--- src/rtl/fpmul_apb_sequencer.sv ---
// rtl/fpmul_apb_sequencer.sv - APB byte-wide front end that launches and supervises a multi-cycle FP32 multiplier
module fpmul_apb_sequencer #(
    parameter int unsigned TIMEOUT_CYCLES = 255
) (
    input  logic        clk,
    input  logic        rst,
    input  logic [31:0] paddr,
    input  logic        psel,
    input  logic        penable,
    input  logic        pwrite,
    input  logic [31:0] pwdata,
    output logic        pready,
    output logic [31:0] prdata,
    output logic        fpm_start,
    output logic [31:0] fpm_op_a,
    output logic [31:0] fpm_op_b,
    input  logic        fpm_done,
    input  logic [31:0] fpm_res,
    output logic        irq
);

    typedef enum logic [1:0] {IDLE, LAUNCH, WAIT} state_t;

    localparam logic [15:0] CNT_LAST = 16'(TIMEOUT_CYCLES - 1);

    state_t      state_q;
    logic [31:0] opa_q, opb_q, res_q;
    logic [15:0] cnt_q;
    logic        ie_q, done_q, tmo_q, ovr_q, start_q;

    logic        busy, wr_en, rd_en;
    logic [3:0]  addr;
    logic [1:0]  byte_sel;
    logic [7:0]  wbyte;
    logic [7:0]  rbyte;
    logic        unused_bits;

    assign addr        = paddr[3:0];
    assign byte_sel    = paddr[1:0];
    assign wbyte       = pwdata[7:0];
    assign busy        = (state_q != IDLE);
    assign wr_en       = psel & penable & pwrite;
    assign rd_en       = psel & penable & ~pwrite;
    assign unused_bits = ^{paddr[31:4], pwdata[31:8]};

    always_ff @(posedge clk) begin
        if (rst) begin
            state_q <= IDLE;
            opa_q   <= '0;
            opb_q   <= '0;
            res_q   <= '0;
            cnt_q   <= '0;
            ie_q    <= 1'b0;
            done_q  <= 1'b0;
            tmo_q   <= 1'b0;
            ovr_q   <= 1'b0;
            start_q <= 1'b0;
        end else begin
            start_q <= 1'b0;
            if (wr_en) begin
                case (addr)
                    4'h0, 4'h1, 4'h2, 4'h3: begin
                        if (busy) ovr_q <= 1'b1;
                        else      opa_q[8*byte_sel +: 8] <= wbyte;
                    end
                    4'h4, 4'h5, 4'h6, 4'h7: begin
                        if (busy) ovr_q <= 1'b1;
                        else      opb_q[8*byte_sel +: 8] <= wbyte;
                    end
                    4'h8: begin
                        ie_q <= wbyte[1];
                        if (wbyte[0]) begin
                            if (busy) begin
                                ovr_q <= 1'b1;
                            end else begin
                                state_q <= LAUNCH;
                                start_q <= 1'b1;
                                done_q  <= 1'b0;
                                tmo_q   <= 1'b0;
                            end
                        end
                    end
                    4'h9: begin
                        if (wbyte[1]) done_q <= 1'b0;
                        if (wbyte[2]) tmo_q  <= 1'b0;
                        if (wbyte[3]) ovr_q  <= 1'b0;
                    end
                    default: ;
                endcase
            end
            // Placed after the register writes so a completion beats a same-cycle W1C.
            case (state_q)
                LAUNCH: begin
                    state_q <= WAIT;
                    cnt_q   <= '0;
                end
                WAIT: begin
                    if (fpm_done) begin
                        res_q   <= fpm_res;
                        done_q  <= 1'b1;
                        state_q <= IDLE;
                    end else if (cnt_q == CNT_LAST) begin
                        tmo_q   <= 1'b1;
                        state_q <= IDLE;
                    end else if (cnt_q != 16'hFFFF) begin
                        cnt_q <= cnt_q + 16'd1;
                    end
                end
                default: ;
            endcase
        end
    end

    always_comb begin
        rbyte = 8'h00;
        case (addr)
            4'h0, 4'h1, 4'h2, 4'h3: rbyte = opa_q[8*byte_sel +: 8];
            4'h4, 4'h5, 4'h6, 4'h7: rbyte = opb_q[8*byte_sel +: 8];
            4'h8:                   rbyte = {6'b0, ie_q, 1'b0};
            4'h9:                   rbyte = {4'b0, ovr_q, tmo_q, done_q, busy};
            4'hC, 4'hD, 4'hE, 4'hF: rbyte = res_q[8*byte_sel +: 8];
            default:                rbyte = 8'h00;
        endcase
    end

    // Result reads hold the bus until the in-flight multiply has retired.
    assign pready    = ~(rd_en & (addr[3:2] == 2'b11) & busy);
    assign prdata    = rd_en ? {24'h0, rbyte} : 32'h0;
    assign fpm_start = start_q;
    assign fpm_op_a  = opa_q;
    assign fpm_op_b  = opb_q;
    assign irq       = done_q & ie_q;

endmodule

--- config.mk ---
export PLATFORM = asap7
export DESIGN_NAME = fpmul_apb_sequencer
export DESIGN_NICKNAME = d
export VERILOG_FILES = /design/src/rtl/fpmul_apb_sequencer.sv
export SDC_FILE = /design/constraint.sdc
export NUM_CORES = 1
export LEC_CHECK = 0
export BUFFER_PORTS_ARGS = -buffer_cell BUFx2_ASAP7_75t_R
export CORE_MARGIN = 1
export CORE_UTILIZATION = 49
export CORNER = TC
export DETAILED_ROUTE_END_ITERATION = 16
export PLACE_DENSITY = 0.76
export RECOVER_POWER = 50
export SKIP_LAST_GASP = 1
export SYNTH_ARGS = -nofsm -noshare
export SYNTH_HDL_FRONTEND = slang
export SYNTH_SLANG_ARGS = --single-unit
--- constraint.sdc ---
# times in ps, capacitances in fF
create_clock -name clk -period 322 [get_ports clk]
set_clock_uncertainty 20 [all_clocks]
set_input_delay 48.3 -clock clk [delete_from_list [all_inputs] [get_ports clk]]
set_output_delay 48.3 -clock clk [all_outputs]
set_load 5 [all_outputs]
# Word-level counts from Yosys, hierarchy flattened
# Index checks and enable logic that the tools add are counted.
# op_classes
add_sub_neg,2
eq_ne,23
n_shift,5
mux,35
bitwise_logic,12
n_reduce_logical,15
# ops
operator,n
$shiftx A32 B6 Y8,3
$bwmux W32,2
$mux W16,3
$pmux W8 S5,1
$neg A5 Y34,1
$shift A8 B34 Y32 const A,1
$shiftx A8 B34 Y32,1
$pmux W16 S2,1
$eq A4 B4 Y1 const B,6
$mux W1,17
$add A16 B1 Y16 const B,1
$eq A16 B8 Y1 const B,1
$eq A4 B3 Y1 const B,4
$ne A16 B16 Y1 const B,1
$reduce_or A4 Y1,4
$mux W2,6
$ne A2 B2 Y1 const B,5
$eq A4 B2 Y1 const B,2
$mux W8,1
$reduce_and A4 Y1,2
$reduce_or A8 Y1,1
$and A1 B1 Y1,6
$not A1 Y1,6
$reduce_and A3 Y1,2
other kinds (10),14
# totals
ff_bits,119
in_bits,102
out_inout_bits,99
wordCells,102

# Depth between registers and ports, before layout
# Gate-level depths: netlist (run 1).
# logic_depth
depth_word,8
ltp_mapped,8
depth_no_buf,5

# Worst setup path after synthesis (run 1)
# Ideal clock, no wire load.
# synth_path
path_type,register to register
startpoint,register cnt_q[0]
endpoint,register cnt_q[4]
arrival_ps,291.6
t_required_ps,280.4
slack_ps,-11.2
path_stages_with_launch,8
path_buffers,2
period_less_slack_ps,333.2
cell_sequence,DFFHQNx1 > OR4x1 > BUFx6f > OR4x2 > OR3x2 > AO21x1 > BUFx6f > AOI22x1
# synth_between
elab_chain_cells,5
elab_cells_between_ends,10
# synth_lines
item,line_no,text
"start, declared",28,logic [15:0] cnt_q;
"start signal, assigned",106,cnt_q <= cnt_q + 16'd1;
$add A16 B1 Y16,106,
$mux W16,105,end else if (cnt_q != 16'hFFFF) begin
$mux W16,102,end else if (cnt_q == CNT_LAST) begin
$mux W16,98,if (fpm_done) begin
$pmux W16 S2,92,case (state_q)
# Parallel ways exist; a longest one is shown, timed or not. The select of a mux whose other input is x is not followed.
# A chain may end at the register's enable or synchronous reset.

# Worst setup path after layout (run 1)
# layout_path
startpoint,register opa_q[17] (netlist: fpm_op_a[17])
endpoint,output port prdata[1]
# layout_between
elab_chain_cells,3
# layout_lines
item,line_no,text
"start, declared",27,"logic [31:0] opa_q, opb_q, res_q;"
"start signal, assigned by index",64,else opa_q[8*byte_sel +: 8] <= wbyte;
$shiftx A32 B6 Y8,117,"4'h0, 4'h1, 4'h2, 4'h3: rbyte = opa_q[8*byte_sel +: 8];"
$pmux W8 S5,116,case (addr)
$mux W8,128,"assign prdata = rd_en ? {24'h0, rbyte} : 32'h0;"
"end, declared",13,"output logic [31:0] prdata,"
# Every way passes these cells.

==> results.txt, run 1 <==
The flow ran to the end, but the final reports show violations. The checks that failed: setup timing. The H-tree was split into 4 levels. The global placement routability congestion is 0.552.

For this run, the share of the core covered by cells in the final layout is 65.0%. Averaged over all synthesized cells, the footprint is 0.121 um^2. The slowest library cell on the worst path is DFFHQNx1_ASAP7_75t_R. During placement, the flow inserted port buffers numbering 124. The family with the most delay on the worst path is compound AO/OA/AOI/OAI gates.

The final layout contains routed wiring with a total length of 2270 um. The total vias in the final route came out at 7983. For this run, the number of Yosys warnings is 1. The clock drives 119 sinks. The topmost layer with routed signal wires is M5. The final non-filler cell total came out at 1134.

The setup slack after layout is -47.7 ps. The half-perimeter wire length of the detailed placement result came out at 1550 um. The count of buffering cells on the critical path with inverters included is 1. Wire segments on M3 add up to 1080 um in the final route.

The number of CTS-inserted buffers came out at 17. The maximum vdd drop came out at 4.13 mV. Dividing the detail-routed via count by the number of cells gives 7.04. Yosys attributes the largest share of cell area to DFFHQNx1_ASAP7_75t_R, OA211x2_ASAP7_75t_R, NAND2x1_ASAP7_75t_R, BUFx2_ASAP7_75t_R, INVx1_ASAP7_75t_R. The signal on the critical path passes through NAND2x1, OA211x2, OR3x1, AO32x1, OA21x2, BUFx6f. In this run the horizontal extent of the chip is 15.8 um.

Counting flops with an async set or reset pin after synthesis yields a share of 0%. The worst setup path is captured at an output port. The start-to-end type of the worst setup path is reg -> out.

The flip-flop cell with the highest count after synthesis is DFFHQNx1_ASAP7_75t_R. For the pin with the worst max-slew slack, the measured transition is 254 ps. The final critical path takes up 115% of the cycle.

The global-route wire length before repair is 3540 um. The count of antenna-violating nets left after detailed routing came out at 0. In the final layout, the share of cells above drive strength 1 is 48.9%. The full die area is 248 um^2. The largest area contributor in the netlist is DFFHQNx1_ASAP7_75t_R.

The final critical-path required period is 370 ps. After clock tree synthesis, the clock-pin slew on the worst setup and hold paths is 14 ps. The worst register-to-register path begins at state_q[0]. The synthesized netlist contains 34 unique library cells. Of all nets on the critical path, the largest fanout is 2. Once the floorplan was initialized, standard cells occupied 50.0% of the core.

The placeable core region came out at 185 um^2. The post-detailed-route DRC marker count is 0. The analysis attributes to cell leakage a power of 129 nW. The min-delay analysis places its worst path in the category in -> reg. The overall power consumption is 0.00109 W. Dividing total power by cell area gives a power density of 9030 nW/um^2. The M2 wire length is 832 um. The net count reported at finish came out at 1123. The worst-case reg-to-reg path depth came out at 6. Wire segments on M4 add up to 265 um in the final route. The source-to-sink clock delay at the later pin of the worst-skew pair is 83 ps.

The worst setup path is launched from a register. The via count of the first global-routing pass came to 7358. The total of max-cap violations came out at 0.

The number of optimization iterations in the first detailed-route pass is 3. The share of the yosys chip area belonging to registers came out at 37.4%. The tree is rooted in a BUFx4_ASAP7_75t_R. The worst hold path begins at rst. The number of failing hold endpoints at the final stage came out at 0. The y dimension of the die came out at 15.8 um. The number of inserted diodes came out at 0.

The clock tree buffer depth is 2. The hold slack is 6.64 ps. The violation count after the first detailed-route iteration is 238.

The per-cell routed wire length is 2.00 um. The instance count after placement with tap cells included came out at 981. The initialized floorplan defines 50 standard-cell rows. TritonCTS built the clock tree. The relative slew slack came out at 20.6%. The area growth from synthesis to layout is 29.9%. The global-route congestion overflow total came out at 0. The mapped cell area came out at 92.7 um^2. The path with the worst hold slack has its endpoint at state_q[1].

The overall routing resource usage is 11.1%. The top cell type's share of synthesized area came out at 37.4%. The number of storage elements in the synthesis netlist came out at 119.

The endpoint of the lowest-slack register-to-register path is res_q[31]. Based on the critical path, the design can be clocked at up to 2700 MHz. The final setup violation count came out at 11.

The count of pins on the block boundary is 201. The worst path arrival time is 301 ps. The critical path starts at fpm_op_a[17]. The max-slew violation count came out at 0.

The critical path data required time came out at 254 ps. Setup repair after global routing could not meet its margin everywhere. The maximum number of pins on one net before global-route repair came out at 104.

The hold path depth came out at 4. The register-to-register path setup slack is -0.8 ps. The cell count after synthesis came out at 766. The highest cell delay on the worst timing path came out at 57 ps.
state kept, by name (all words and copies together) (netlist names):
| name | cells |
|---|---|
| res_q | 32 |
| ie_q | 1 |
| done_q | 1 |
| fpm_start | 1 |
| ovr_q | 1 |
| fpm_op_a | 32 |
| cnt_q | 16 |
| tmo_q | 1 |
| state_q | 2 |
| fpm_op_b | 32 |
stage by stage:
stage / worst slack (ps) / instance area (um^2) / setup TNS, ps
final: -47.7 / 120 / -319
after global routing: -56.1 / 120 / -523
after CTS: -46.5 / 120 / -326
after detailed placement: -15.8 / 105 / -97.1
after global placement: -15.7 / 105 / -93.5
after floorplan: -10.9 / 93.7 / -74.3
synth_stat cells (2+ instances only):
cell type,count
AND5x1_ASAP7_75t_R,3
OR4x1_ASAP7_75t_R,14
AND2x2_ASAP7_75t_R,8
AO21x1_ASAP7_75t_R,18
AOI221x1_ASAP7_75t_R,3
NOR2x1_ASAP7_75t_R,12
AOI22x1_ASAP7_75t_R,8
OA211x2_ASAP7_75t_R,137
AOI21x1_ASAP7_75t_R,5
OR2x2_ASAP7_75t_R,10
AND4x1_ASAP7_75t_R,4
OR3x1_ASAP7_75t_R,36
BUFx6f_ASAP7_75t_R,2
INVx1_ASAP7_75t_R,97
DFFHQNx1_ASAP7_75t_R,119
OAI21x1_ASAP7_75t_R,8
AO32x1_ASAP7_75t_R,13
NAND2x1_ASAP7_75t_R,149
AND3x1_ASAP7_75t_R,10
NAND3x1_ASAP7_75t_R,2
BUFx2_ASAP7_75t_R,88
OA21x2_ASAP7_75t_R,8
cell type report:
type	count	area, um^2
Tap cell	100	2.92
Multi-Input combinational cell	459	47.0
Clock inverter	2	0.175
Timing Repair Buffer	303	24.7
Fill cell	987	64.8
Tie cell	24	1.05
Clock buffer	30	5.57
Inverter	97	4.26
Sequential cell	119	34.7
timing repair:
item,CTS,global route
gates cloned,0,0
resized for setup,27,1
hold buffers,76,0
setup buffers,37,8
hold endpoints to repair,106,0
pin swaps,15,4
setup endpoints to repair,9,14
cell usage in the layout, fill, tap and decap left out, drive strengths merged, types with 4 or more instances in the layout:
cell / synthesis / final
BUF: 90 / 333
NAND2: 149 / 149
OA211: 137 / 137
DFFHQN: 119 / 119
INV: 97 / 99
OR3: 37 / 37
TIELO: 1 / 24
AO21: 18 / 18
OR4: 15 / 15
AO32: 13 / 13
NOR2: 12 / 12
AND3: 10 / 10
OR2: 10 / 10
AND2: 9 / 9
OAI21: 8 / 8
OA21: 8 / 8
AOI22: 8 / 8
AOI21: 5 / 5
AND4: 4 / 4
how the worst max path moves through the flow:
stage	to	slack, ps	cells after the start
2_1_floorplan	cnt_q[4]	-11	7
3_3_place_gp	prdata[5]	-16	8
3_5_place_dp	prdata[5]	-16	8
4_1_cts	prdata[1]	-46	6
5_1_grt	prdata[1]	-56	6
6_report	prdata[1]	-48	6
worst register-to-register path, stage delays in order, from the launching register on:
cell and delay (ps):
DFFHQNx1_ASAP7_75t_R 57, BUFx2_ASAP7_75t_R 25, INVx1_ASAP7_75t_R 18, OR3x1_ASAP7_75t_R 32
BUFx3_ASAP7_75t_R 69, NAND2x1_ASAP7_75t_R 55, OA211x2_ASAP7_75t_R 33
power breakdown:
part | internal [W] | switching (W) | total (W)
Clock | 0.000350 | 0.000184 | 0.000534
Sequential | 0.000443 | 0.00000147 | 0.000445
Combinational | 0.0000486 | 0.0000593 | 0.000108
per-layer routing:
metal | up-vias | track usage, %
M2 | 4223 | 25.4
M5 | 0 | 3.19
M3 | 553 | 22.1
M1 | 3098 | -
M4 | 109 | 3.54
M7 | - | 0
M6 | 0 | 0
cells by family after synthesis:
| group | after synthesis | synth area share [%] |
|---|---|---|
| other cells | 1 | 0.0472 |
| flops | 119 | 37.4 |
| simple gates | 254 | 24.8 |
| compound gates | 205 | 25.9 |
| buf+inv | 187 | 11.8 |
(Power assumes the default switching activity.)
==> run 2, diff against run 1 <==
- CORE_UTILIZATION: 49 -> 58
- PLACE_DENSITY: 0.76 -> 0.85
- clock period: 322 -> 478 ps (I/O delays scaled with it)
==> run 2 against run 1 <==
  * Die area is 14% lower
  * Global-route usage grew 0.95 points
  * Largest power group unchanged
  * Highest routed layer unchanged
  * Non-clock buffer count is 137 lower
  * Final cell count fell by 13%
  * Flip-flop and latch count stayed put
  * The flow now finishes without violations
  * Routed wire length decreased by 6.3%
==> results.txt, run 2 (same netlist as run 1, synthesis figures left out) <==
The routed wire length came out at 2120 um. The family with the most delay on the worst path is buffers and inverters. The die extent in x came out at 14.6 um. The startpoint identified for the worst hold timing path is rst. The startpoint class of the critical path is an input port. The final non-filler cell total came out at 989. The M3 track utilization from global routing is 24.3%. The global routing stage identified its most utilized layer as M2. The full die area is 214 um^2.

Counting tap cells, the placed design contains a total of 925 instances. The critical path is of the in -> out type. Counting the buffers created by CTS gives 17. The source-to-sink clock delay at the later pin of the worst-skew pair is 84 ps. Derived from the worst setup path, the maximum achievable clock frequency is 2350 MHz.

The critical path goes through BUFx3, INVx1, AND4x1, AO32x1, OA21x2, BUFx2. The via count of the first global-routing pass is 6866. The run finished with clean final reports. Once detailed placement completed, the half-perimeter wirelength came to 1530 um. The clock-pin slew reported for the worst setup and hold paths after clock tree synthesis came out at 14 ps. The net switching power figure came out at 0.000167 W. The final setup violation count is 0. Global routing used 12.1% of the available tracks across all layers.

Together, buffers and inverters on the worst path number 3. The placed standard-cell area is 99.8 um^2. Summed over all cells, the static leakage comes to 107 nW. The top cell types in the final layout, fill and taps aside, are BUFx2_ASAP7_75t_R, NAND2x1_ASAP7_75t_R, OA211x2_ASAP7_75t_R. The startpoint of the worst-slack reg-to-reg timing path is state_q[0]. The power density normalized to cell area is 6960 nW/um^2. The slew at the pin with the worst max-slew slack came out at 286 ps. The relative slew slack is 10.6%.

The M2 usage in global routing is 26.1%. The final standard cell area without fillers is 108 um^2. TritonCTS built the clock tree. The share of total power dissipated in sequential elements is 39.7%. Along the worst path, the maximum fanout reaches 27. The total vias in the final route is 7359. The per-cell routed wire length is 2.15 um.

Setup repair after global routing left no endpoint under its margin. The count of pins on the block boundary came out at 201. The H-tree was split into 4 levels.

The critical path endpoint category is an output port. The final critical-path required period came out at 426 ps. The register-to-register path setup slack is 96 ps.

The area growth from synthesis to layout is 17.0%. The floorplan step defined a core boundary enclosing 156 um^2. Once the floorplan was initialized, standard cells occupied 59.3% of the core. The most critical setup path has its startpoint at paddr[1].

Leaving out fill and tap cells, the most frequent cell in the layout is BUFx2_ASAP7_75t_R. The via density per instance is 7.44. The global-route congestion overflow total came out at 0. The global-route wire length before repair came out at 3310 um. The longest clock path from root to sink contains 2 buffers. The path class of the tightest hold or removal check is in -> reg. The post-detailed-route DRC marker count came out at 0.

The post-place setup slack came out at 56.4 ps. For the final routed database, the setup TNS stands at 0 ps. The M4 track demand over resource in global routing came out at 4.91%. In the post-route analysis, the smallest setup slack over all paths is 52.4 ps. STA puts the critical path data required time at 386 ps. In this run the remaining antenna-violating nets after routing total 0.

The cell-internal power came out at 0.000587 W. The total of max-cap violations came out at 0. The final layout contains 986 nets. The clock network fraction of design power is 52.2%. Before antenna repair, the detailed router went through 4 iterations. The number of failing hold endpoints at the final stage is 0. Routability-driven placement finished with a final weighted congestion of 0.582. The maximum vdd drop came out at 2.99 mV. The fraction of power consumed by combinational cells is 8.1%. After layout, the worst path uses 89.0% of the clock period.

The slowest library cell on the worst path is INVx1_ASAP7_75t_R. The cell row count came out at 46. The maximum number of pins on one net before global-route repair came out at 104. The highest cell delay on the worst timing path came out at 71 ps. The number of filler cells placed in the layout is 734.

The max-slew violation count came out at 0. The y dimension of the die is 14.6 um. The fraction of layout instances using a drive strength above 1 is 40.9%. The number of inserted diodes came out at 0. The clock net in this run drives a total of 119 sinks.

During placement, the flow inserted port buffers numbering 124. The violation count after the first detailed-route iteration came out at 201. At the worst endpoint, the arrival time is 334 ps.

The root buffer cell is BUFx4_ASAP7_75t_R. Net switching is 22.2% of the power.
## run 2: cell types whose count changed in the layout (fill, tap and decap cells not counted), sizes merged
cell  change
BUF     -140
INV       +3
## run 2: area by class of cell
type | instances | area (um^2) | area share, %
timing repair buffer | 166 | 12.4 | 11.5
sequential | 119 | 34.7 | 32.0
multi-input combinational | 459 | 47.0 | 43.3
tap | 92 | 2.68 | 2.47
tie | 24 | 1.05 | 0.968
inverter | 97 | 4.26 | 3.93
clock buffer | 27 | 5.95 | 5.48
clock inverter | 5 | 0.423 | 0.390
## run 2: stage by stage
step	hold WS, ps	total power (W)	utilization [%]
2_1_floorplan	33.6	0.000354	-
3_3_place_gp	35.1	0.000364	63.9
3_5_place_dp	36.6	0.000364	63.9
4_1_cts	0.0527	0.000755	69.3
5_1_grt	5.32	0.000767	69.4
6_report	8.06	0.000754	69.4
## run 2: power by group through the flow
stage	registers [W]	logic, W	clock network [W]
2_1_floorplan	0.000309	0.0000454	0
3_3_place_gp	0.000309	0.0000549	0
3_5_place_dp	0.000309	0.0000553	0
4_1_cts	0.000300	0.0000596	0.000395
5_1_grt	0.000299	0.0000631	0.000405
6_report	0.000300	0.0000608	0.000394
## run 2: worst paths after layout
kind,end,cells after the start
worst max-delay path,prdata[2],6
worst min-delay path,cnt_q[1],2
worst max register to register,res_q[5],5
worst min register to register,cnt_q[7],1
## run 2: worst register-to-register path: stages (launching register included)
cell and delay (ps):
DFFHQNx1_ASAP7_75t_R 76, INVx1_ASAP7_75t_R 35, OR3x1_ASAP7_75t_R 35, BUFx2_ASAP7_75t_R 96
NAND2x1_ASAP7_75t_R 71, OA211x2_ASAP7_75t_R 34
## run 2: repair_timing
action	4_1_cts	5_1_grt
setup buffers	0	0
hold buffers	28	4
endpoints found under the hold margin	28	4
gates resized for setup	0	0
## run 2: layer usage
metal  wire, um  vias to the layer above
M1            -                     2824
M2          690                     3822
M3         1020                      611
M4          323                      102
M5           92                        0
M6            0                        0
M7            0                        -
